This run uses the ASAP7 PDK with modified .lib files. The gates' delay, capacitance and power values were changed, so the results differ from those of the original ASAP7. The other PDK files (.lef, .gds, wire RC) are unchanged.

**config.mk**
```make
export PLATFORM = asap7
export DESIGN_NAME = ahb_rr_arbiter
export DESIGN_NICKNAME = d
export VERILOG_FILES = /design/src/rtl/ahb_rr_arbiter.sv
export SDC_FILE = /design/constraint.sdc
export NUM_CORES = 1
export LEC_CHECK = 0
export ABC_AREA = 1
export BUFFER_PORTS_ARGS = -buffer_cell BUFx2_ASAP7_75t_R
export CAP_MARGIN = 5
export CORE_AREA = 0.8 0.8 8.2 8.4
export CORNER = TC
export DETAILED_ROUTE_END_ITERATION = 8
export DIE_AREA = 0 0 9 9.2
export PLACE_DENSITY = 0.69
export SLEW_MARGIN = 0
export SYNTH_ARGS = -nofsm -noshare
export SYNTH_HDL_FRONTEND = slang
export SYNTH_SLANG_ARGS = --single-unit
export TC_NLDM_LIB_FILES = /design/modified/asap7sc7p5t_AO_RVT_TT_nldm_211120.lib /design/modified/asap7sc7p5t_INVBUF_RVT_TT_nldm_220122.lib /design/modified/asap7sc7p5t_OA_RVT_TT_nldm_211120.lib /design/modified/asap7sc7p5t_SIMPLE_RVT_TT_nldm_211120.lib /design/modified/asap7sc7p5t_SEQ_RVT_TT_nldm_220123.lib
```
**constraint.sdc**
```tcl
# times in ps, capacitances in fF
create_clock -name HCLK -period 360 [get_ports HCLK]
set_clock_uncertainty 10 [all_clocks]
set_input_delay 72 -clock HCLK [delete_from_list [all_inputs] [get_ports HCLK]]
set_output_delay 72 -clock HCLK [all_outputs]
set_load 1 [all_outputs]
```
**src/rtl/ahb_rr_arbiter.sv**
```systemverilog
// Round-robin bus arbiter for a 4-master AHB interconnect.
// Handles burst/lock-aware handover, SPLIT masking and data-phase master tracking.
module ahb_rr_arbiter #(
  parameter int NUM_MST = 4,
  parameter int DEF_MST = 0
) (
  input  logic               HCLK,
  input  logic               HRST,
  input  logic [NUM_MST-1:0] HBUSREQ,
  input  logic [NUM_MST-1:0] HLOCK,
  input  logic [1:0]         HTRANS,
  input  logic [2:0]         HBURST,
  input  logic               HREADY,
  input  logic [1:0]         HRESP,
  input  logic [15:0]        HSPLIT,
  output logic [NUM_MST-1:0] HGRANT,
  output logic [3:0]         HMASTER,
  output logic [3:0]         HMASTER_D,
  output logic               HMASTERLOCK,
  output logic               DefaultMst
);

  localparam int               IDX_W   = $clog2(NUM_MST);
  localparam logic [IDX_W-1:0] DEF_IDX = IDX_W'(DEF_MST);

  typedef enum logic [1:0] {TR_IDLE, TR_BUSY, TR_NONSEQ, TR_SEQ} trans_e;
  typedef enum logic [1:0] {RSP_OKAY, RSP_ERROR, RSP_RETRY, RSP_SPLIT} resp_e;
  typedef enum logic [2:0] {
    BR_SINGLE, BR_INCR, BR_WRAP4, BR_INCR4, BR_WRAP8, BR_INCR8, BR_WRAP16, BR_INCR16
  } burst_e;

  logic [NUM_MST-1:0] r_grant;
  logic [NUM_MST-1:0] r_split_mask;
  logic [IDX_W-1:0]   r_hmaster;
  logic [IDX_W-1:0]   r_hmaster_d;
  logic [IDX_W-1:0]   r_rr_ptr;
  logic               r_mlock;
  logic               r_default;
  logic [4:0]         r_beat_cnt;

  logic [NUM_MST-1:0] w_elig;
  logic [NUM_MST-1:0] w_grant_nxt;
  logic [NUM_MST-1:0] w_mask_nxt;
  logic [IDX_W-1:0]   w_winner;
  logic [IDX_W-1:0]   w_cand;
  logic [IDX_W-1:0]   w_grant_idx;
  logic               w_found;
  logic               w_split_first;
  logic               w_lock_block;
  logic               w_rearb;
  logic               w_grant_upd;
  logic [4:0]         w_beat_nxt;
  logic               w_unused;

  assign w_unused = ^HSPLIT[15:NUM_MST];

  assign w_elig        = HBUSREQ & ~r_split_mask;
  assign w_split_first = !HREADY && (HRESP == RSP_SPLIT || HRESP == RSP_RETRY);
  // A split-masked owner cannot keep the bus locked: it is no longer driving it.
  assign w_lock_block  = (HLOCK[r_hmaster] | r_mlock) & ~r_split_mask[r_hmaster];
  assign w_rearb       = ((r_beat_cnt <= 5'd1) || (HTRANS == TR_IDLE) ||
                          (HBURST == BR_INCR) || w_split_first) && !w_lock_block;
  assign w_grant_upd   = w_rearb && (HREADY || w_split_first);

  // NOTE: every always_comb output gets a default first so no path can infer a latch.
  always_comb begin
    w_winner = DEF_IDX;
    w_found  = 1'b0;
    w_cand   = r_rr_ptr;
    for (int k = 1; k <= NUM_MST; k++) begin
      w_cand = r_rr_ptr + IDX_W'(k);
      if (!w_found && w_elig[w_cand]) begin
        w_winner = w_cand;
        w_found  = 1'b1;
      end
    end
    w_grant_nxt           = '0;
    w_grant_nxt[w_winner] = 1'b1;
  end

  always_comb begin
    w_grant_idx = '0;
    for (int i = 0; i < NUM_MST; i++) begin
      if (r_grant[i]) w_grant_idx = IDX_W'(i);
    end
  end

  always_comb begin
    w_beat_nxt = r_beat_cnt;
    if (w_split_first) begin
      w_beat_nxt = 5'd0;
    end else if (HREADY) begin
      case (trans_e'(HTRANS))
        TR_IDLE:   w_beat_nxt = 5'd0;
        TR_BUSY:   w_beat_nxt = r_beat_cnt;
        TR_NONSEQ: begin
          case (burst_e'(HBURST))
            BR_SINGLE:            w_beat_nxt = 5'd1;
            BR_INCR:              w_beat_nxt = 5'd0;
            BR_WRAP4, BR_INCR4:   w_beat_nxt = 5'd4;
            BR_WRAP8, BR_INCR8:   w_beat_nxt = 5'd8;
            default:              w_beat_nxt = 5'd16;
          endcase
        end
        default:   w_beat_nxt = (r_beat_cnt == 5'd0) ? 5'd0 : r_beat_cnt - 5'd1;
      endcase
    end
  end

  // A SPLIT set on the same bit as an HSPLIT release wins, so it is applied last.
  always_comb begin
    w_mask_nxt = r_split_mask & ~HSPLIT[NUM_MST-1:0];
    if (w_split_first && HRESP == RSP_SPLIT) w_mask_nxt[r_hmaster_d] = 1'b1;
  end

  // NOTE: sequential state uses non-blocking assignments only, so every register
  // samples the pre-edge values regardless of statement order.
  always_ff @(posedge HCLK) begin
    if (HRST) begin
      r_grant      <= NUM_MST'(1 << DEF_MST);
      r_hmaster    <= DEF_IDX;
      r_hmaster_d  <= DEF_IDX;
      r_rr_ptr     <= DEF_IDX;
      r_mlock      <= 1'b0;
      r_default    <= 1'b1;
      r_split_mask <= '0;
      r_beat_cnt   <= 5'd0;
    end else begin
      if (w_grant_upd) begin
        r_grant   <= w_grant_nxt;
        r_default <= !w_found;
        if (w_found) r_rr_ptr <= w_winner;
      end
      if (HREADY) begin
        r_hmaster   <= w_grant_idx;
        r_mlock     <= HLOCK[w_grant_idx];
        r_hmaster_d <= r_hmaster;
      end
      r_split_mask <= w_mask_nxt;
      r_beat_cnt   <= w_beat_nxt;
    end
  end

  assign HGRANT      = r_grant;
  assign HMASTER     = 4'(r_hmaster);
  assign HMASTER_D   = 4'(r_hmaster_d);
  assign HMASTERLOCK = r_mlock;
  assign DefaultMst  = r_default;

endmodule

```
**asap7_excerpts/config.mk**
```make
# From asap7/config.mk (excerpt)
# The design's config.mk overrides what is set with ?=.
export DONT_USE_CELLS          = *x1p*_ASAP7* *xp*_ASAP7*
export DONT_USE_CELLS          += SDF* ICG*
export MIN_ROUTING_LAYER       ?= M2
export MIN_CLK_ROUTING_LAYER   ?= M4
export MAX_ROUTING_LAYER       ?= M7
```
**asap7_excerpts/tech.lef**
```lef
# From asap7/lef/asap7_tech_1x_201209.lef (excerpt)
LAYER M1
  TYPE ROUTING ;
  DIRECTION VERTICAL ;
  PITCH 0.036 ;
  WIDTH 0.018 ;
END M1
LAYER M2
  TYPE ROUTING ;
  DIRECTION HORIZONTAL ;
  WIDTH 0.018 ;
  PITCH 0.045 0.036 ;
END M2
LAYER M3
  TYPE ROUTING ;
  DIRECTION VERTICAL ;
  PITCH 0.036 ;
  WIDTH 0.018 ;
END M3
LAYER M4
  TYPE ROUTING ;
  DIRECTION HORIZONTAL ;
  PITCH 0.048 ;
  WIDTH 0.024 ;
END M4
LAYER M5
  TYPE ROUTING ;
  DIRECTION VERTICAL ;
  PITCH 0.048 ;
  WIDTH 0.024 ;
END M5
LAYER M6
  TYPE ROUTING ;
  DIRECTION HORIZONTAL ;
  PITCH 0.064 ;
  WIDTH 0.032 ;
END M6
LAYER M7
  TYPE ROUTING ;
  DIRECTION VERTICAL ;
  PITCH 0.064 ;
  WIDTH 0.032 ;
  TYPE ROUTING ;
  DIRECTION VERTICAL ;
END M7
# From asap7/lef/asap7sc7p5t_28_R_1x_220121a.lef (excerpt)
SITE asap7sc7p5t
  CLASS CORE ;
  SIZE 0.054 BY 0.270 ;
END asap7sc7p5t
```
**asap7_excerpts/setRC.tcl**
```tcl
# From asap7/setRC.tcl (excerpt)
# Resistance in kohm and capacitance in fF, per um of wire. Final timing uses extracted values instead.
set_layer_rc -layer M2 -resistance 4.62311E-02 -capacitance 1.84542E-01
set_layer_rc -layer M3 -resistance 3.63251E-02 -capacitance 1.53955E-01
set_layer_rc -layer M4 -resistance 2.03083E-02 -capacitance 1.89434E-01
set_layer_rc -layer M5 -resistance 1.93005E-02 -capacitance 1.71593E-01
set_layer_rc -layer M6 -resistance 1.18619E-02 -capacitance 1.76146E-01
set_layer_rc -layer M7 -resistance 1.25311E-02 -capacitance 1.47030E-01
set_wire_rc -signal -resistance 3.23151E-02 -capacitance 1.73323E-01
set_wire_rc -clock -resistance 5.13971E-02 -capacitance 1.44549E-01
```
**asap7_excerpts/modified/cells.lib**
```liberty
/* Modified .lib (not the original ASAP7 values) */
/* Excerpt of the modified library that the flow read. Cells: for some kinds of gate, the type with
   the most total area after synthesis of the first run. It also covers part of the worst setup path
   after layout of the first run. Delay tables are given for some arcs of that path, cut to the rows
   and columns near its slews and loads. The other tables are samples, cut to their first index
   points. Units and nominal conditions, the same in each file, are given once. Everything else is
   left out. */
/* /design/modified/asap7sc7p5t_AO_RVT_TT_nldm_211120.lib (modified) */
library (asap7sc7p5t_AO_RVT_TT_nldm_211120) {
  delay_model : table_lookup;
  capacitive_load_unit (1,ff);
  leakage_power_unit : "1pW";
  time_unit : "1ps";
  voltage_unit : "1V";
  input_threshold_pct_fall : 50;
  input_threshold_pct_rise : 50;
  nom_voltage : 0.7;
  output_threshold_pct_fall : 50;
  output_threshold_pct_rise : 50;
  slew_lower_threshold_pct_fall : 10;
  slew_lower_threshold_pct_rise : 10;
  slew_upper_threshold_pct_fall : 90;
  slew_upper_threshold_pct_rise : 90;
  lu_table_template (delay_template_7x7_x1) {
    variable_1 : input_net_transition;
    variable_2 : total_output_net_capacitance;
  }
  cell (AO21x1_ASAP7_75t_R) {
    area : 0.08748;
    leakage_power () {
      value : 207.479;
    }
    pin (Y) {
      direction : output;
      function : "(A1 * A2) + (B)";
      max_capacitance : 46.08;
    }
    pin (A1) {
      direction : input;
      capacitance : 0.650549;
      rise_capacitance : 0.650549;
      fall_capacitance : 0.64055;
    }
    pin (A2) {
      direction : input;
      capacitance : 0.666923;
      rise_capacitance : 0.666923;
      fall_capacitance : 0.666444;
    }
    pin (B) {
      direction : input;
      capacitance : 0.667762;
      rise_capacitance : 0.660477;
      fall_capacitance : 0.667762;
    }
  }
  cell (AOI211x1_ASAP7_75t_R) {
    area : 0.17496;
    pin (Y) {
      direction : output;
      function : "(!A1 * !B * !C) + (!A2 * !B * !C)";
      max_capacitance : 46.08;
      timing () {
        related_pin : "A2";
        timing_sense : negative_unate;
        timing_type : combinational;
        cell_fall (delay_template_7x7_x1) {
          index_1 ("10, 20, 40");
          index_2 ("0.72, 1.44, 2.88, 5.76");
          values ( \
            "20.9678, 26.406, 37.0761, 58.2342", \
            "24.9386, 30.3804, 41.1812, 62.1651", \
            "32.2362, 38.8417, 49.6672, 70.927" \
          );
        }
      }
    }
    pin (A1) {
      direction : input;
      capacitance : 0.960982;
      rise_capacitance : 0.951632;
      fall_capacitance : 0.960982;
    }
    pin (A2) {
      direction : input;
      capacitance : 1.05892;
      rise_capacitance : 1.04045;
      fall_capacitance : 1.05892;
    }
    pin (B) {
      direction : input;
      capacitance : 1.03039;
      rise_capacitance : 1.01435;
      fall_capacitance : 1.03039;
    }
    pin (C) {
      direction : input;
      capacitance : 1.1281;
      rise_capacitance : 1.1281;
      fall_capacitance : 1.12731;
    }
  }
}
/* /design/modified/asap7sc7p5t_INVBUF_RVT_TT_nldm_220122.lib (modified) */
library (asap7sc7p5t_INVBUF_RVT_TT_nldm_211120) {
  lu_table_template (delay_template_7x7_x1) {
    variable_1 : input_net_transition;
    variable_2 : total_output_net_capacitance;
  }
  cell (BUFx2_ASAP7_75t_R) {
    area : 0.0729;
    leakage_power () {
      value : 173.261;
    }
    pin (Y) {
      direction : output;
      function : "A";
      max_capacitance : 92.16;
    }
    pin (A) {
      direction : input;
      capacitance : 0.464823;
      rise_capacitance : 0.464823;
      fall_capacitance : 0.46478;
    }
  }
  cell (BUFx3_ASAP7_75t_R) {
    area : 0.08748;
    pin (Y) {
      direction : output;
      function : "A";
      max_capacitance : 92.16;
      timing () {
        related_pin : "A";
        timing_sense : positive_unate;
        timing_type : combinational;
        cell_fall (delay_template_7x7_x1) {
          index_1 ("20, 40, 80");
          index_2 ("2.88, 5.76");
          values ( \
            "35.1428, 40.5606", \
            "44.3085, 49.906", \
            "56.996, 62.92" \
          );
        }
      }
    }
    pin (A) {
      direction : input;
      capacitance : 0.547743;
      rise_capacitance : 0.547743;
      fall_capacitance : 0.547722;
    }
  }
  cell (INVx1_ASAP7_75t_R) {
    area : 0.04374;
    leakage_power () {
      value : 47.0661;
    }
    pin (Y) {
      direction : output;
      function : "!A";
      max_capacitance : 46.08;
    }
    pin (A) {
      direction : input;
      capacitance : 0.613729;
      rise_capacitance : 0.613729;
      fall_capacitance : 0.613451;
    }
  }
  cell (INVx2_ASAP7_75t_R) {
    area : 0.05832;
    pin (Y) {
      direction : output;
      function : "!A";
      max_capacitance : 92.16;
      timing () {
        related_pin : "A";
        timing_sense : negative_unate;
        timing_type : combinational;
        cell_rise (delay_template_7x7_x1) {
          index_1 ("20, 40, 80");
          index_2 ("1.44, 2.88");
          values ( \
            "10.8493, 14.5228", \
            "14.5715, 19.6818", \
            "19.6244, 26.6977" \
          );
        }
      }
    }
    pin (A) {
      direction : input;
      capacitance : 1.18088;
      rise_capacitance : 1.18088;
      fall_capacitance : 1.17969;
    }
  }
}
/* /design/modified/asap7sc7p5t_OA_RVT_TT_nldm_211120.lib (modified) */
library (asap7sc7p5t_OA_RVT_TT_nldm_211120) {
  lu_table_template (delay_template_7x7_x1) {
    variable_1 : input_net_transition;
    variable_2 : total_output_net_capacitance;
  }
  power_lut_template (power_template_7x7_x1) {
    variable_1 : input_transition_time;
    variable_2 : total_output_net_capacitance;
  }
  cell (OAI21x1_ASAP7_75t_R) {
    area : 0.11664;
    leakage_power () {
      value : 158.296;
    }
    pin (Y) {
      direction : output;
      function : "(!A1 * !A2) + (!B)";
      max_capacitance : 46.08;
      timing () {
        related_pin : "A2";
        timing_sense : negative_unate;
        timing_type : combinational;
        cell_rise (delay_template_7x7_x1) {
          index_1 ("20, 40");
          index_2 ("0.72, 1.44");
          values ( \
            "13.1672, 16.0041", \
            "16.5269, 19.9131" \
          );
        }
      }
      internal_power () {
        related_pin : "B";
        when : "(!A1 * A2)";
        rise_power (power_template_7x7_x1) {
          index_1 ("5, 10");
          index_2 ("0.72, 1.44");
          values ( \
            "0.595028, 0.601419", \
            "0.577696, 0.589271" \
          );
        }
      }
    }
    pin (A1) {
      direction : input;
      capacitance : 1.435;
      rise_capacitance : 1.435;
      fall_capacitance : 1.41519;
    }
    pin (A2) {
      direction : input;
      capacitance : 1.22872;
      rise_capacitance : 1.22872;
      fall_capacitance : 1.22862;
    }
    pin (B) {
      direction : input;
      capacitance : 1.61339;
      rise_capacitance : 1.61063;
      fall_capacitance : 1.61339;
    }
  }
}
/* /design/modified/asap7sc7p5t_SIMPLE_RVT_TT_nldm_211120.lib (modified) */
library (asap7sc7p5t_SIMPLE_RVT_TT_nldm_211120) {
  lu_table_template (delay_template_7x7_x1) {
    variable_1 : input_net_transition;
    variable_2 : total_output_net_capacitance;
  }
  power_lut_template (power_template_7x7_x1) {
    variable_1 : input_transition_time;
    variable_2 : total_output_net_capacitance;
  }
  cell (AND2x2_ASAP7_75t_R) {
    area : 0.08748;
    leakage_power () {
      value : 251.64;
    }
    pin (Y) {
      direction : output;
      function : "(A * B)";
      max_capacitance : 92.16;
      timing () {
        related_pin : "A";
        timing_sense : positive_unate;
        timing_type : combinational;
        cell_rise (delay_template_7x7_x1) {
          index_1 ("5, 10");
          index_2 ("1.44, 2.88, 5.76");
          values ( \
            "31.3946, 37.1837, 47.2418", \
            "33.3515, 39.1232, 49.22" \
          );
        }
      }
    }
    pin (A) {
      direction : input;
      capacitance : 0.478493;
      rise_capacitance : 0.478493;
      fall_capacitance : 0.465402;
    }
    pin (B) {
      direction : input;
      capacitance : 0.521059;
      rise_capacitance : 0.520765;
      fall_capacitance : 0.521059;
    }
  }
  cell (NAND2x1_ASAP7_75t_R) {
    area : 0.08748;
    leakage_power () {
      value : 163.312;
    }
    pin (Y) {
      direction : output;
      function : "(!A) + (!B)";
      max_capacitance : 46.08;
      timing () {
        related_pin : "B";
        timing_sense : negative_unate;
        timing_type : combinational;
        cell_fall (delay_template_7x7_x1) {
          index_1 ("20, 40");
          index_2 ("0.72, 1.44, 2.88");
          values ( \
            "13.3827, 17.1725, 23.2469", \
            "16.9038, 22.138, 30.3489" \
          );
        }
      }
      internal_power () {
        related_pin : "B";
        rise_power (power_template_7x7_x1) {
          index_1 ("5, 10");
          index_2 ("0.72, 1.44");
          values ( \
            "0.236552, 0.245962", \
            "0.227246, 0.234618" \
          );
        }
      }
    }
    pin (A) {
      direction : input;
      capacitance : 1.02979;
      rise_capacitance : 1.02979;
      fall_capacitance : 0.99213;
    }
    pin (B) {
      direction : input;
      capacitance : 1.02994;
      rise_capacitance : 1.0284;
      fall_capacitance : 1.02994;
    }
  }
  cell (NOR2x1_ASAP7_75t_R) {
    area : 0.08748;
    leakage_power () {
      value : 85.3453;
    }
    pin (Y) {
      direction : output;
      function : "(!A * !B)";
      max_capacitance : 46.08;
      timing () {
        related_pin : "A";
        timing_sense : negative_unate;
        timing_type : combinational;
        cell_rise (delay_template_7x7_x1) {
          index_1 ("5, 10");
          index_2 ("0.72, 1.44, 2.88");
          values ( \
            "12.8197, 16.695, 24.3296", \
            "14.8966, 18.8025, 26.4767" \
          );
        }
      }
    }
    pin (A) {
      direction : input;
      capacitance : 1.13154;
      rise_capacitance : 1.08903;
      fall_capacitance : 1.13154;
    }
    pin (B) {
      direction : input;
      capacitance : 1.14941;
      rise_capacitance : 1.14941;
      fall_capacitance : 1.14662;
    }
  }
  cell (OR3x1_ASAP7_75t_R) {
    area : 0.08748;
    leakage_power () {
      value : 105.702;
    }
    pin (Y) {
      direction : output;
      function : "(A) + (B) + (C)";
      max_capacitance : 46.08;
      timing () {
        related_pin : "A";
        timing_sense : positive_unate;
        timing_type : combinational;
        cell_rise (delay_template_7x7_x1) {
          index_1 ("5, 10");
          index_2 ("0.72, 1.44, 2.88");
          values ( \
            "13.7038, 16.8559, 22.8461", \
            "15.4298, 18.5759, 24.5756" \
          );
        }
      }
    }
    pin (A) {
      direction : input;
      capacitance : 0.585594;
      rise_capacitance : 0.585594;
      fall_capacitance : 0.583518;
    }
    pin (B) {
      direction : input;
      capacitance : 0.547531;
      rise_capacitance : 0.536326;
      fall_capacitance : 0.547531;
    }
    pin (C) {
      direction : input;
      capacitance : 0.547815;
      rise_capacitance : 0.535563;
      fall_capacitance : 0.547815;
    }
  }
  cell (TIELOx1_ASAP7_75t_R) {
    area : 0.04374;
    leakage_power () {
      value : 1.6887;
    }
    pin (L) {
      direction : output;
      function : "0";
    }
  }
  cell (XOR2x2_ASAP7_75t_R) {
    area : 0.16038;
    leakage_power () {
      value : 222.544;
    }
    pin (Y) {
      direction : output;
      function : "(A * !B) + (!A * B)";
      max_capacitance : 92.16;
      timing () {
        related_pin : "A";
        timing_sense : positive_unate;
        timing_type : combinational;
        when : "!B";
        cell_rise (delay_template_7x7_x1) {
          index_1 ("5, 10, 20");
          index_2 ("1.44, 2.88");
          values ( \
            "30.2365, 35.3645", \
            "31.8199, 36.9444", \
            "34.7559, 39.8565" \
          );
        }
      }
    }
    pin (A) {
      direction : input;
      capacitance : 1.11421;
      rise_capacitance : 1.01537;
      fall_capacitance : 1.11421;
    }
    pin (B) {
      direction : input;
      capacitance : 1.17616;
      rise_capacitance : 1.17616;
      fall_capacitance : 1.16685;
    }
  }
}
/* /design/modified/asap7sc7p5t_SEQ_RVT_TT_nldm_220123.lib (modified) */
library (asap7sc7p5t_SEQ_RVT_TT_nldm_220123) {
  lu_table_template (delay_template_7x7) {
    variable_1 : input_net_transition;
    variable_2 : total_output_net_capacitance;
  }
  power_lut_template (passive_power_template_7x1) {
    variable_1 : input_transition_time;
  }
  cell (DFFHQNx1_ASAP7_75t_R) {
    area : 0.2916;
    leakage_power () {
      value : 305.55;
    }
    pin (QN) {
      direction : output;
      function : "IQN";
      max_capacitance : 46.08;
    }
    pin (CLK) {
      direction : input;
      capacitance : 0.550694;
      rise_capacitance : 0.550382;
      fall_capacitance : 0.550694;
      internal_power () {
        when : "(!D * !QN)";
        fall_power (passive_power_template_7x1) {
          index_1 ("5, 10, 20");
          values ( \
            "0.849279, 0.844199, 0.835469" \
          );
        }
      }
    }
    pin (D) {
      direction : input;
      capacitance : 0.648234;
      rise_capacitance : 0.648234;
      fall_capacitance : 0.644619;
    }
    ff (IQN,IQNN) {
      clocked_on : "CLK";
      next_state : "!D";
    }
  }
  cell (DFFHQNx2_ASAP7_75t_R) {
    area : 0.30618;
    pin (QN) {
      direction : output;
      function : "IQN";
      max_capacitance : 92.16;
      timing () {
        related_pin : "CLK";
        timing_sense : non_unate;
        timing_type : rising_edge;
        cell_fall (delay_template_7x7) {
          index_1 ("40, 80");
          index_2 ("5.76, 11.52, 23.04");
          values ( \
            "82.2765, 95.8717, 117.685", \
            "90.0147, 103.614, 125.483" \
          );
        }
      }
    }
    pin (CLK) {
      direction : input;
      capacitance : 0.550836;
      rise_capacitance : 0.550836;
      fall_capacitance : 0.550439;
    }
    pin (D) {
      direction : input;
      capacitance : 0.648474;
      rise_capacitance : 0.648474;
      fall_capacitance : 0.644814;
    }
    ff (IQN,IQNN) {
      clocked_on : "CLK";
      next_state : "!D";
    }
  }
}
```
# results with the modified .lib
Word level (Yosys, flattened, before mapping)
Index checks and enable logic that the tools add are counted.
{ "word_totals": {"reg_bits": 21, "word_cells": 102, "input_bits": 34, "out_inout_bits": 14} }
{ "op_classes": {"order_cmp": 11, "n_addsub": 4, "bitwise_logic": 9, "n_eq_ne": 9, "n_reduce_logical": 28, "n_mux": 33} }
{ "ops": {"columns": ["operator", "count"], "rows": [
  ["2-bit by 3-bit less-than comparator with 1-bit output (second input constant)", 8],
  ["5-bit case mux with 4 select lines", 1],
  ["5-bit case mux with 3 select lines", 1],
  ["1-bit binary-select mux with 2-bit select", 7],
  ["1-bit two-way mux", 14],
  ["2-bit two-way mux", 6],
  ["1-bit logical AND", 9],
  ["4-bit bitwise AND", 2],
  ["4-bit NOT", 2],
  ["2-bit == test (second input constant)", 3],
  ["3-bit by 2-bit == test with 1-bit output (second input constant)", 2],
  ["3-bit == test (second input constant)", 2],
  ["1-bit logical NOT", 6],
  ["2-bit OR reduction", 3],
  ["5-bit by 1-bit less-or-equal comparator with 1-bit output (second input constant)", 1],
  ["5-bit logical NOT", 1],
  ["1-bit logical OR", 5],
  ["5-bit two-way mux", 1],
  ["5-bit by 1-bit subtractor with 5-bit output (second input constant)", 1],
  ["2-bit adder (second input constant)", 2],
  ["1-bit demux with 2-bit select", 2],
  ["2-bit by 1-bit >= comparator with 1-bit output (second input constant)", 2],
  ["4-bit two-way mux", 1],
  ["4-bit OR", 1],
  ["other kinds (9)", 11]
]} }

Depth between registers and ports, before layout
Gate-level depths: netlist of the first run.
{ "depth": {"word_depth": 18, "depth_mapped": 12, "ltp_nobuf": 11} }

Worst setup path after synthesis of the first run
No wires, ideal clock.
{ "synth_path": {"path_type": "input to register", "from": "input HREADY", "to": "register r_grant[1] (netlist: HGRANT[1])", "setup_time_ps": 5.6, "path_slack_ps": 36.3, "cell_stages": 9, "path_buffers": 1, "arrival_time_ps": 308.1, "required_ps": 344.4, "cell_sequence": "BUFx3 -> INVx3 -> AND2x2 -> OAI21x1 -> INVx1 -> NAND3x1 -> OAI21x1 -> NAND2x1 -> INVx2"} }
{ "synth_via": {"elab_chain_cells": 5, "elab_cells_between_ends": 6, "cone_classes": "reduce/logical: 6"} }
{ "synth_lines": {"columns": ["item", "line_no", "rtl"], "rows": [
  ["start: declaration", "13", "input logic HREADY,"],
  ["1-bit logical NOT", "58", "assign w_split_first = !HREADY && (HRESP == RSP_SPLIT || HRESP == RSP_RETRY);"],
  ["1-bit logical AND", "58", null],
  ["1-bit logical OR", "62", "(HBURST == BR_INCR) || w_split_first) && !w_lock_block;"],
  ["1-bit logical AND", "62", null],
  ["1-bit logical AND (*)", "63", "assign w_grant_upd = w_rearb && (HREADY || w_split_first);"],
  ["end signal: assignment", "120", "r_grant <= NUM_MST'(1 << DEF_MST);"],
  ["end signal: assignment", "130", "r_grant <= w_grant_nxt;"],
  ["end: declaration", "32", "logic [NUM_MST-1:0] r_grant;"]
]} }
Mark *: on every way between the ends. The rest lies on a longest branch, timed or not.
A chain may end at the register's enable or synchronous reset.

Final worst setup path of the first run
{ "layout_path": {"from": "register r_rr_ptr[0]", "to": "register r_grant[2] (netlist: HGRANT[2])"} }
{ "layout_via": {"elab_chain_cells": 17, "elab_cells_between_ends": 29, "cone_classes": "add/sub: 3; order compare: 2; mux: 17; reduce/logical: 7"} }
{ "layout_lines": {"columns": ["item", "line_no", "rtl"], "rows": [
  ["start: declaration", "36", "logic [IDX_W-1:0] r_rr_ptr;"],
  ["start signal: assignment", "132", "if (w_found) r_rr_ptr <= w_winner;"],
  ["2-bit by 1-bit adder with 2-bit output", "71", "w_cand = r_rr_ptr + IDX_W'(k);"],
  ["1-bit binary-select mux with 2-bit select", "72", "if (!w_found && w_elig[w_cand]) begin"],
  ["1-bit two-way mux (implied by the code)", "72", null],
  ["1-bit two-way mux", "72", null],
  ["1-bit logical NOT", "72", null],
  ["1-bit logical AND", "72", null],
  ["1-bit two-way mux", "72", null],
  ["1-bit logical NOT", "72", null],
  ["1-bit logical AND", "72", null],
  ["1-bit two-way mux", "72", null],
  ["1-bit logical NOT", "72", null],
  ["1-bit logical AND", "72", null],
  ["2-bit two-way mux (*)", "72", null],
  ["2-bit by 3-bit less-than comparator with 1-bit output (implied by the code) or 2-bit by 1-bit >= comparator with 1-bit output (tied branches)", "78", "w_grant_nxt[w_winner] = 1'b1;"],
  ["1-bit logical AND (implied by the code)", "78", null],
  ["1-bit two-way mux (implied by the code)", "78", null],
  ["1-bit demux with 2-bit select (*)", "78", null]
]} }
Mark *: on every way between the ends. The rest lies on a longest branch, timed or not. The select of a mux whose other input is x is not followed.

The excerpt's cells in the synthesized netlist of the first run
{ "synth_cells_by_type": {"columns": ["cell_type", "count", "area_um2"], "rows": [
  ["DFFHQNx1", 21, 6.124],
  ["NAND2x1", 30, 2.624],
  ["OAI21x1", 22, 2.566],
  ["INVx1", 44, 1.925],
  ["AO21x1", 15, 1.312],
  ["NOR2x1", 7, 0.612],
  ["BUFx2", 7, 0.510],
  ["INVx2", 7, 0.408],
  ["AOI211x1", 2, 0.350],
  ["XOR2x2", 2, 0.321],
  ["BUFx3", 3, 0.262],
  ["OR3x1", 3, 0.262],
  ["AND2x2", 2, 0.175],
  ["TIELOx1", 1, 0.044],
  ["other types (16)", 52, 6.226],
  ["total", 218, 23.722]
]} }

Worst setup path after layout of the first run, arc by arc
Loads are pin plus wire capacitance. Wire resistance can move a delay away from a plain table lookup.
{ "layout_path_start": {"path_type": "register to register", "launch_clock_arrival_ps": 72.9} }
{ "layout_path_arcs": {"columns": ["cell_type", "pins", "edge_in_out", "input_wire_delay_ps", "input_transition_ps", "output_load_fF", "cell_delay_ps", "out_arrival_ps"], "rows": [
  ["DFFHQNx2", "CLK->QN", "rise->fall", 0.0, 60.7, 6.60, 88.0, 160.9],
  ["BUFx3", "A->Y", "fall->fall", 0.7, 44.2, 4.61, 48.8, 210.4],
  ["OA21x2", "B->Y", "fall->fall", 0.2, 24.1, 3.04, 24.8, 235.4],
  ["OAI21x1", "A1->Y", "fall->rise", 0.3, 16.0, 3.35, 22.3, 258.1],
  ["AOI211x1", "A2->Y", "rise->fall", 0.4, 38.7, 1.61, 39.5, 298.0],
  ["OAI21x1", "A1->Y", "fall->rise", 0.2, 45.4, 4.69, 36.1, 334.2],
  ["INVx2", "A->Y", "rise->fall", 0.3, 50.0, 3.77, 20.4, 355.0],
  ["OAI21x1", "A2->Y", "fall->rise", 0.5, 24.5, 1.10, 15.5, 370.9],
  ["NAND2x1", "B->Y", "rise->fall", 0.1, 21.4, 1.23, 16.4, 387.3],
  ["INVx2", "A->Y", "fall->rise", 0.1, 31.2, 0.78, 10.9, 398.3]
]} }
{ "layout_path_end": {"arrival_time_ps": 398.3, "required_ps": 417.9, "path_slack_ps": 19.6} }

# results with the modified .lib
==> metrics.csv, run 1 <==
metric;value;unit
outcome;finished, final reports clean;
Setup violations, final;0;
Seq/Total Area, Yosys;0.258;
number of synthesized register bits;21;
core region area;55.5;sq um
most area-hungry cell type in the Yosys netlist;DFFHQNx1;
Top Ports;48;
Clock Latency Late Sink;74;ps
Fillers;344;
Final period util;0.946;
die area;82.8;sq um
largest net degree at the start of global routing;14;
hold slack;11.1;ps
worst-case reg-to-reg path depth;9;
RSZ-0062 raised after global routing;no;
leakage;28.6;nW
area grow syn2layout;14.6;%
Hold Path Stages;2;
Cell Pwr Density;11100;mW/mm^2
Mean Syn Cell Area;0.109;sq um
H-tree depth;1;
Max Slew Vio Count;0;
grt total ovfl;0;
final wirelength;413;um
largest cells by area after synthesis;DFFHQNx1 26%, NAND2x1 11%, OAI21x1 11%;
Reg clk slew, reported paths;61;ps
worst hold path class;input port to register;
TritonRoute pass-1 iters;2;
Max Cap Viol;0;
post-CTS setup buffers;0;
setup ws final;19.6;ps
setup_tns;0;ps
WL per Instance;1.36;um
antenna viol nets, final;0;
Worst Setup SP;r_rr_ptr[0];
Iter 0 DRT Violations;22;
Reg2Reg Setup Slack;20;ps
post-synth top area share;0.258;
n_diodes;0;
startpoint types;register;
Reg-to-Reg End;HGRANT[2];
maximum VDD drop;0.00242;V
vias;1758;
Gates resized, CTS repair;0;
worst flop-to-flop path startpoint;r_rr_ptr[0];
Initial Util;0.427;
Mapped Area;23.7;sq um
non-filler cells, final;304;
hold path start;HRST;
cell count after placement;300;
DR WL M4;39;um
All-Layer GR Usage;0.0660;
Mapped Cells;218;
CP arrival;398;ps
Worst-Margin Slew;116;ps
worst path required time;418;ps
count of cell types in the netlist;30;
Setup Crit Path Kind;register to register;
M2 WL;175;um
area of the multi-input gates;13.9;sq um
routability cong.;0.537;
final-report hold violation count;0;
Die W;9;um
CTS max path bufs;2;
first-pass GRT wire length;714;um
I/O Buffers;31;
Nets;283;
slew margin rel.;0.636;
Post-route DRC;0;
Post-DP HPWL;355;um
Via density;5.78;
CTS tree;done;
CTS Buf Count;3;
Yosys Warn Count;1;
CP Capture Type;register;
sequential cell area;6.14;sq um
crit path to;HGRANT[2];
FMAX;2940;MHz
die height;9.20;um
routed wl M3;183;um
Setup Slack @ Placement;13.0;ps
share of layout cells above drive strength 1;0.306;
top fanout value on the critical path;6;
CTS sink cnt;21;
Final Critical Period;340;ps
Total Power;0.301;mW
site row count;28;
number of global-route vias before repair;1741;
clock root cell;BUFx2;
cts hold-fix bufs;0;
## critical path, stage by stage (launching register included)
cell and delay (ps):
DFFHQNx2 88, BUFx3 49, OA21x2 25, OAI21x1 22
AOI211x1 39, OAI21x1 36, INVx2 20, OAI21x1 15
NAND2x1 16, INVx2 11
## registers in the layout, indices dropped and copies added, names as in the netlist
| signal | flops |
|---|---|
| r_rr_ptr | 2 |
| HMASTERLOCK | 1 |
| DefaultMst | 1 |
| r_beat_cnt | 5 |
| HGRANT | 4 |
| r_hmaster | 2 |
| r_split_mask | 4 |
| r_hmaster_d | 2 |
## per-stage QoR
stage               utilization  instance area, sq um
CTS                       0.489                  27.2
finish                    0.490                  27.2
global placement          0.484                  26.9
floorplan                     -                  23.9
detailed placement        0.484                  26.9
global route              0.490                  27.2
## cell usage after synthesis (all sizes together)
| library cell | number |
|---|---|
| INV | 52 |
| NAND2 | 31 |
| OAI21 | 22 |
| DFFHQN | 21 |
| AO21 | 15 |
| BUF | 13 |
| OA21 | 11 |
| OA211 | 9 |
| AOI21 | 8 |
| NOR2 | 7 |
| AO32 | 4 |
| NAND3 | 4 |
| OAI22 | 3 |
| OR3 | 3 |
| AND2 | 2 |
| AND3 | 2 |
| AOI211 | 2 |
| OR2 | 2 |
| OR4 | 2 |
| XOR2 | 2 |
| NOR3 | 1 |
| OR5 | 1 |
| TIELO | 1 |
## per-layer routing
layer,part of all wire,global-route usage
M5,0.034,0.0238
M7,0,0
M3,0.44,0.119
M6,0,0
M4,0.094,0.0225
M2,0.42,0.159
## cell type report
type | instances | share of cell area
flip-flops and latches | 21 | 0.226
well taps | 56 | 0.0601
inverters | 52 | 0.0885
tie cells | 4 | 0.00643
clock buffers | 3 | 0.00804
multi-input cells | 131 | 0.509
repair buffers | 36 | 0.0992
clock inverters | 1 | 0.00268
## logic make-up (layout without fill, tap and decap cells)
family          after synthesis  after routing  synth area share
compound gates               74             74             0.347
xor+xnor                      2              2            0.0135
buf+inv                      65             92             0.156
flops                        21             21             0.258
other cells                   1              4           0.00184
simple gates                 55             55             0.223
## power by group
part	switching (mW)	leakage (nW)	total, mW	internal (mW)
Sequential	0.00760	6.28	0.125	0.117
Clock	0.0248	0.330	0.0375	0.0127
Combinational	0.0714	22.0	0.139	0.0680
## how the worst min path moves through the flow
| stage | end | slack [ps] |
|---|---|---|
| global placement | HGRANT[0] | 58 |
| detailed placement | HGRANT[0] | 57 |
| floorplan | HGRANT[0] | 55 |
| finish | r_rr_ptr[1] | 11 |
| CTS | r_rr_ptr[1] | 10 |
| global route | r_rr_ptr[1] | 7 |
## cell usage in the layout, fill, tap and decap left out, types with 2 or more instances in the layout
cell / synthesis / final
NAND2x1: 30 / 30
OR3x1: 3 / 3
INVx2: 7 / 7
OR4x1: 2 / 2
TIELOx1: 1 / 4
AO32x1: 4 / 4
AOI211x1: 2 / 2
XOR2x2: 2 / 2
BUFx2: 7 / 34
INVx1: 44 / 44
NAND3x1: 4 / 4
AOI21x1: 8 / 8
AO21x1: 15 / 15
OR2x2: 2 / 2
BUFx3: 3 / 5
DFFHQNx1: 21 / 20
AND2x2: 2 / 2
NOR2x1: 7 / 7
OAI22x1: 3 / 3
OAI21x1: 22 / 22
INVx3: 1 / 2
OA211x2: 9 / 9
OA21x2: 11 / 11
AND3x1: 2 / 2
Power figures use the tool's default switching activity.
==> run 2, diff against run 1 <==
PLACE_DENSITY = 0.72   (was 0.69)
clock period = 310 ps   (was 360 ps; I/O delays follow)
# results with the modified .lib
==> run 2 against run 1 <==
The run now ends with negative setup slack unresolved. Cell count increased by 7.2%. Largest power group unchanged. Cell area increased by 8.1%. Largest cell class unchanged. Clock power rose by 26%. Critical endpoint is now HGRANT[3]. Combinational power is 32% higher.
==> metrics.csv, run 2 (synthesis results as in run 1) <==
metric;value;unit
Nets;305;
slew margin rel.;0.636;
final wirelength;439;um
I/O Buffers;31;
Cell Pwr Density;12700;mW/mm^2
die height;9.20;um
Via density;5.73;
CTS max path bufs;2;
area grow syn2layout;23.9;%
CTS sink cnt;21;
Reg-to-Reg End;HGRANT[3];
antenna viol nets, final;0;
hold slack;5.14;ps
highest-count cells in the layout ignoring fill and taps;44 x INVx1, 34 x BUFx2, 30 x NAND2x1, 23 x BUFx3, 22 x OAI21x1;
Setup violations, final;7;
core region area;55.5;sq um
Reg2Reg Setup Slack;-27;ps
DR WL M4;35;um
maximum VDD drop;0.00296;V
Biggest register;r_beat_cnt;
Total Power;0.375;mW
Fillers;325;
setup ws final;-27.2;ps
H-tree depth;1;
Die W;9;um
worst hold path class;input port to register;
share of layout cells above drive strength 1;0.363;
n_diodes;0;
leakage;33.3;nW
Clock Latency Late Sink;72;ps
WL per Instance;1.35;um
clock root cell;BUFx2;
Max Cap Viol;0;
FMAX;2970;MHz
Final period util;1.09;
Worst-Margin Slew;117;ps
failing checks;negative setup slack;
final-report hold violation count;0;
max reg flops;5;
grt total ovfl;0;
Post-DP HPWL;374;um
Max Slew Vio Count;0;
vias;1867;
Top Ports;48;
commonest non-fill, non-tap cell in the layout;INVx1;
CP Capture Type;register;
Post-route DRC;0;
first-pass GRT wire length;756;um
RSZ-0062 raised after global routing;yes;
outcome;finished with violations;
largest net degree at the start of global routing;14;
CTS tree;done;
worst-case reg-to-reg path depth;9;
Hold Path Stages;2;
site row count;28;
worst flop-to-flop path startpoint;r_rr_ptr[0];
worst path required time;366;ps
Iter 0 DRT Violations;22;
All-Layer GR Usage;0.0698;
Setup Slack @ Placement;-30.3;ps
routed wl M3;207;um
CTS Buf Count;3;
cts hold-fix bufs;0;
Setup Crit Path Kind;register to register;
Reg clk slew, reported paths;56;ps
CP arrival;393;ps
top fanout value on the critical path;6;
Initial Util;0.427;
Hold Path Sink;r_rr_ptr[1];
startpoint types;register;
die area;82.8;sq um
TritonRoute pass-1 iters;3;
routability cong.;0.552;
M2 WL;179;um
Final Critical Period;337;ps
number of global-route vias before repair;1820;
hold path start;HRST;
==> run 2: cell types whose count changed in the layout (fill, tap and decap cells not counted), sizes merged <==
cell / change
BUF: +23
INV: -1
==> run 2: power breakdown <==
group          internal [mW]  switching [mW]  leakage, nW
sequential             0.136         0.00805         6.28
combinational         0.0961          0.0875         26.6
clock                 0.0209          0.0263        0.455
total                  0.253           0.122         33.3
==> run 2: layout make-up <==
cell class                      count  area [sq um]  share of cell area
Tie cell                            4         0.175             0.00595
Inverter                           52          2.41              0.0818
Sequential cell                    21          6.14               0.209
Multi-Input combinational cell    131          13.9               0.471
Timing Repair Buffer               58          4.86               0.165
Tap cell                           56          1.63              0.0556
Clock buffer                        4         0.335              0.0114
==> run 2: routing by layer <==
| layer | track usage | share of wire |
|---|---|---|
| M7 | 0 | 0 |
| M6 | 0 | 0 |
| M5 | 0.0274 | 0.034 |
| M4 | 0.0153 | 0.080 |
| M3 | 0.131 | 0.47 |
| M2 | 0.167 | 0.41 |
==> run 2: through the flow <==
stage	area, sq um	utilization	setup TNS (ps)	instances
3_3_place_gp	28.8	0.519	-129	320
2_1_floorplan	23.9	-	-37.0	221
3_5_place_dp	28.8	0.519	-136	320
5_1_grt	29.4	0.529	-201	326
6_report	29.4	0.529	-128	326
4_1_cts	29.2	0.527	-128	325
==> run 2: worst max-delay path by stage <==
| stage | endpoint | from | slack (ps) | cells after the start |
|---|---|---|---|---|
| after floorplan | HGRANT[3] | r_rr_ptr[0] | -12 | 10 |
| after global placement | HGRANT[3] | r_rr_ptr[0] | -29 | 9 |
| after detailed placement | HGRANT[3] | r_rr_ptr[0] | -30 | 9 |
| after CTS | HGRANT[3] | r_rr_ptr[0] | -24 | 9 |
| after global routing | HGRANT[2] | r_rr_ptr[0] | -37 | 10 |
| final | HGRANT[3] | r_rr_ptr[0] | -27 | 9 |
==> run 2: repair_timing <==
item / CTS / global route
gates resized for setup: 1 / 0
setup buffers: 1 / 1
hold endpoints to repair: 0 / 0
endpoints found under the setup margin: 6 / 7
pin swaps: 6 / 4
==> run 2: worst max-delay path: stages (launching register included) <==
cell and delay [ps]:
DFFHQNx2 86, BUFx6f 41, AOI21x1 28, OAI22x1 31, OR4x1 51, INVx1 16
OAI21x1 20, OAI21x1 19, NAND2x1 17, INVx2 11
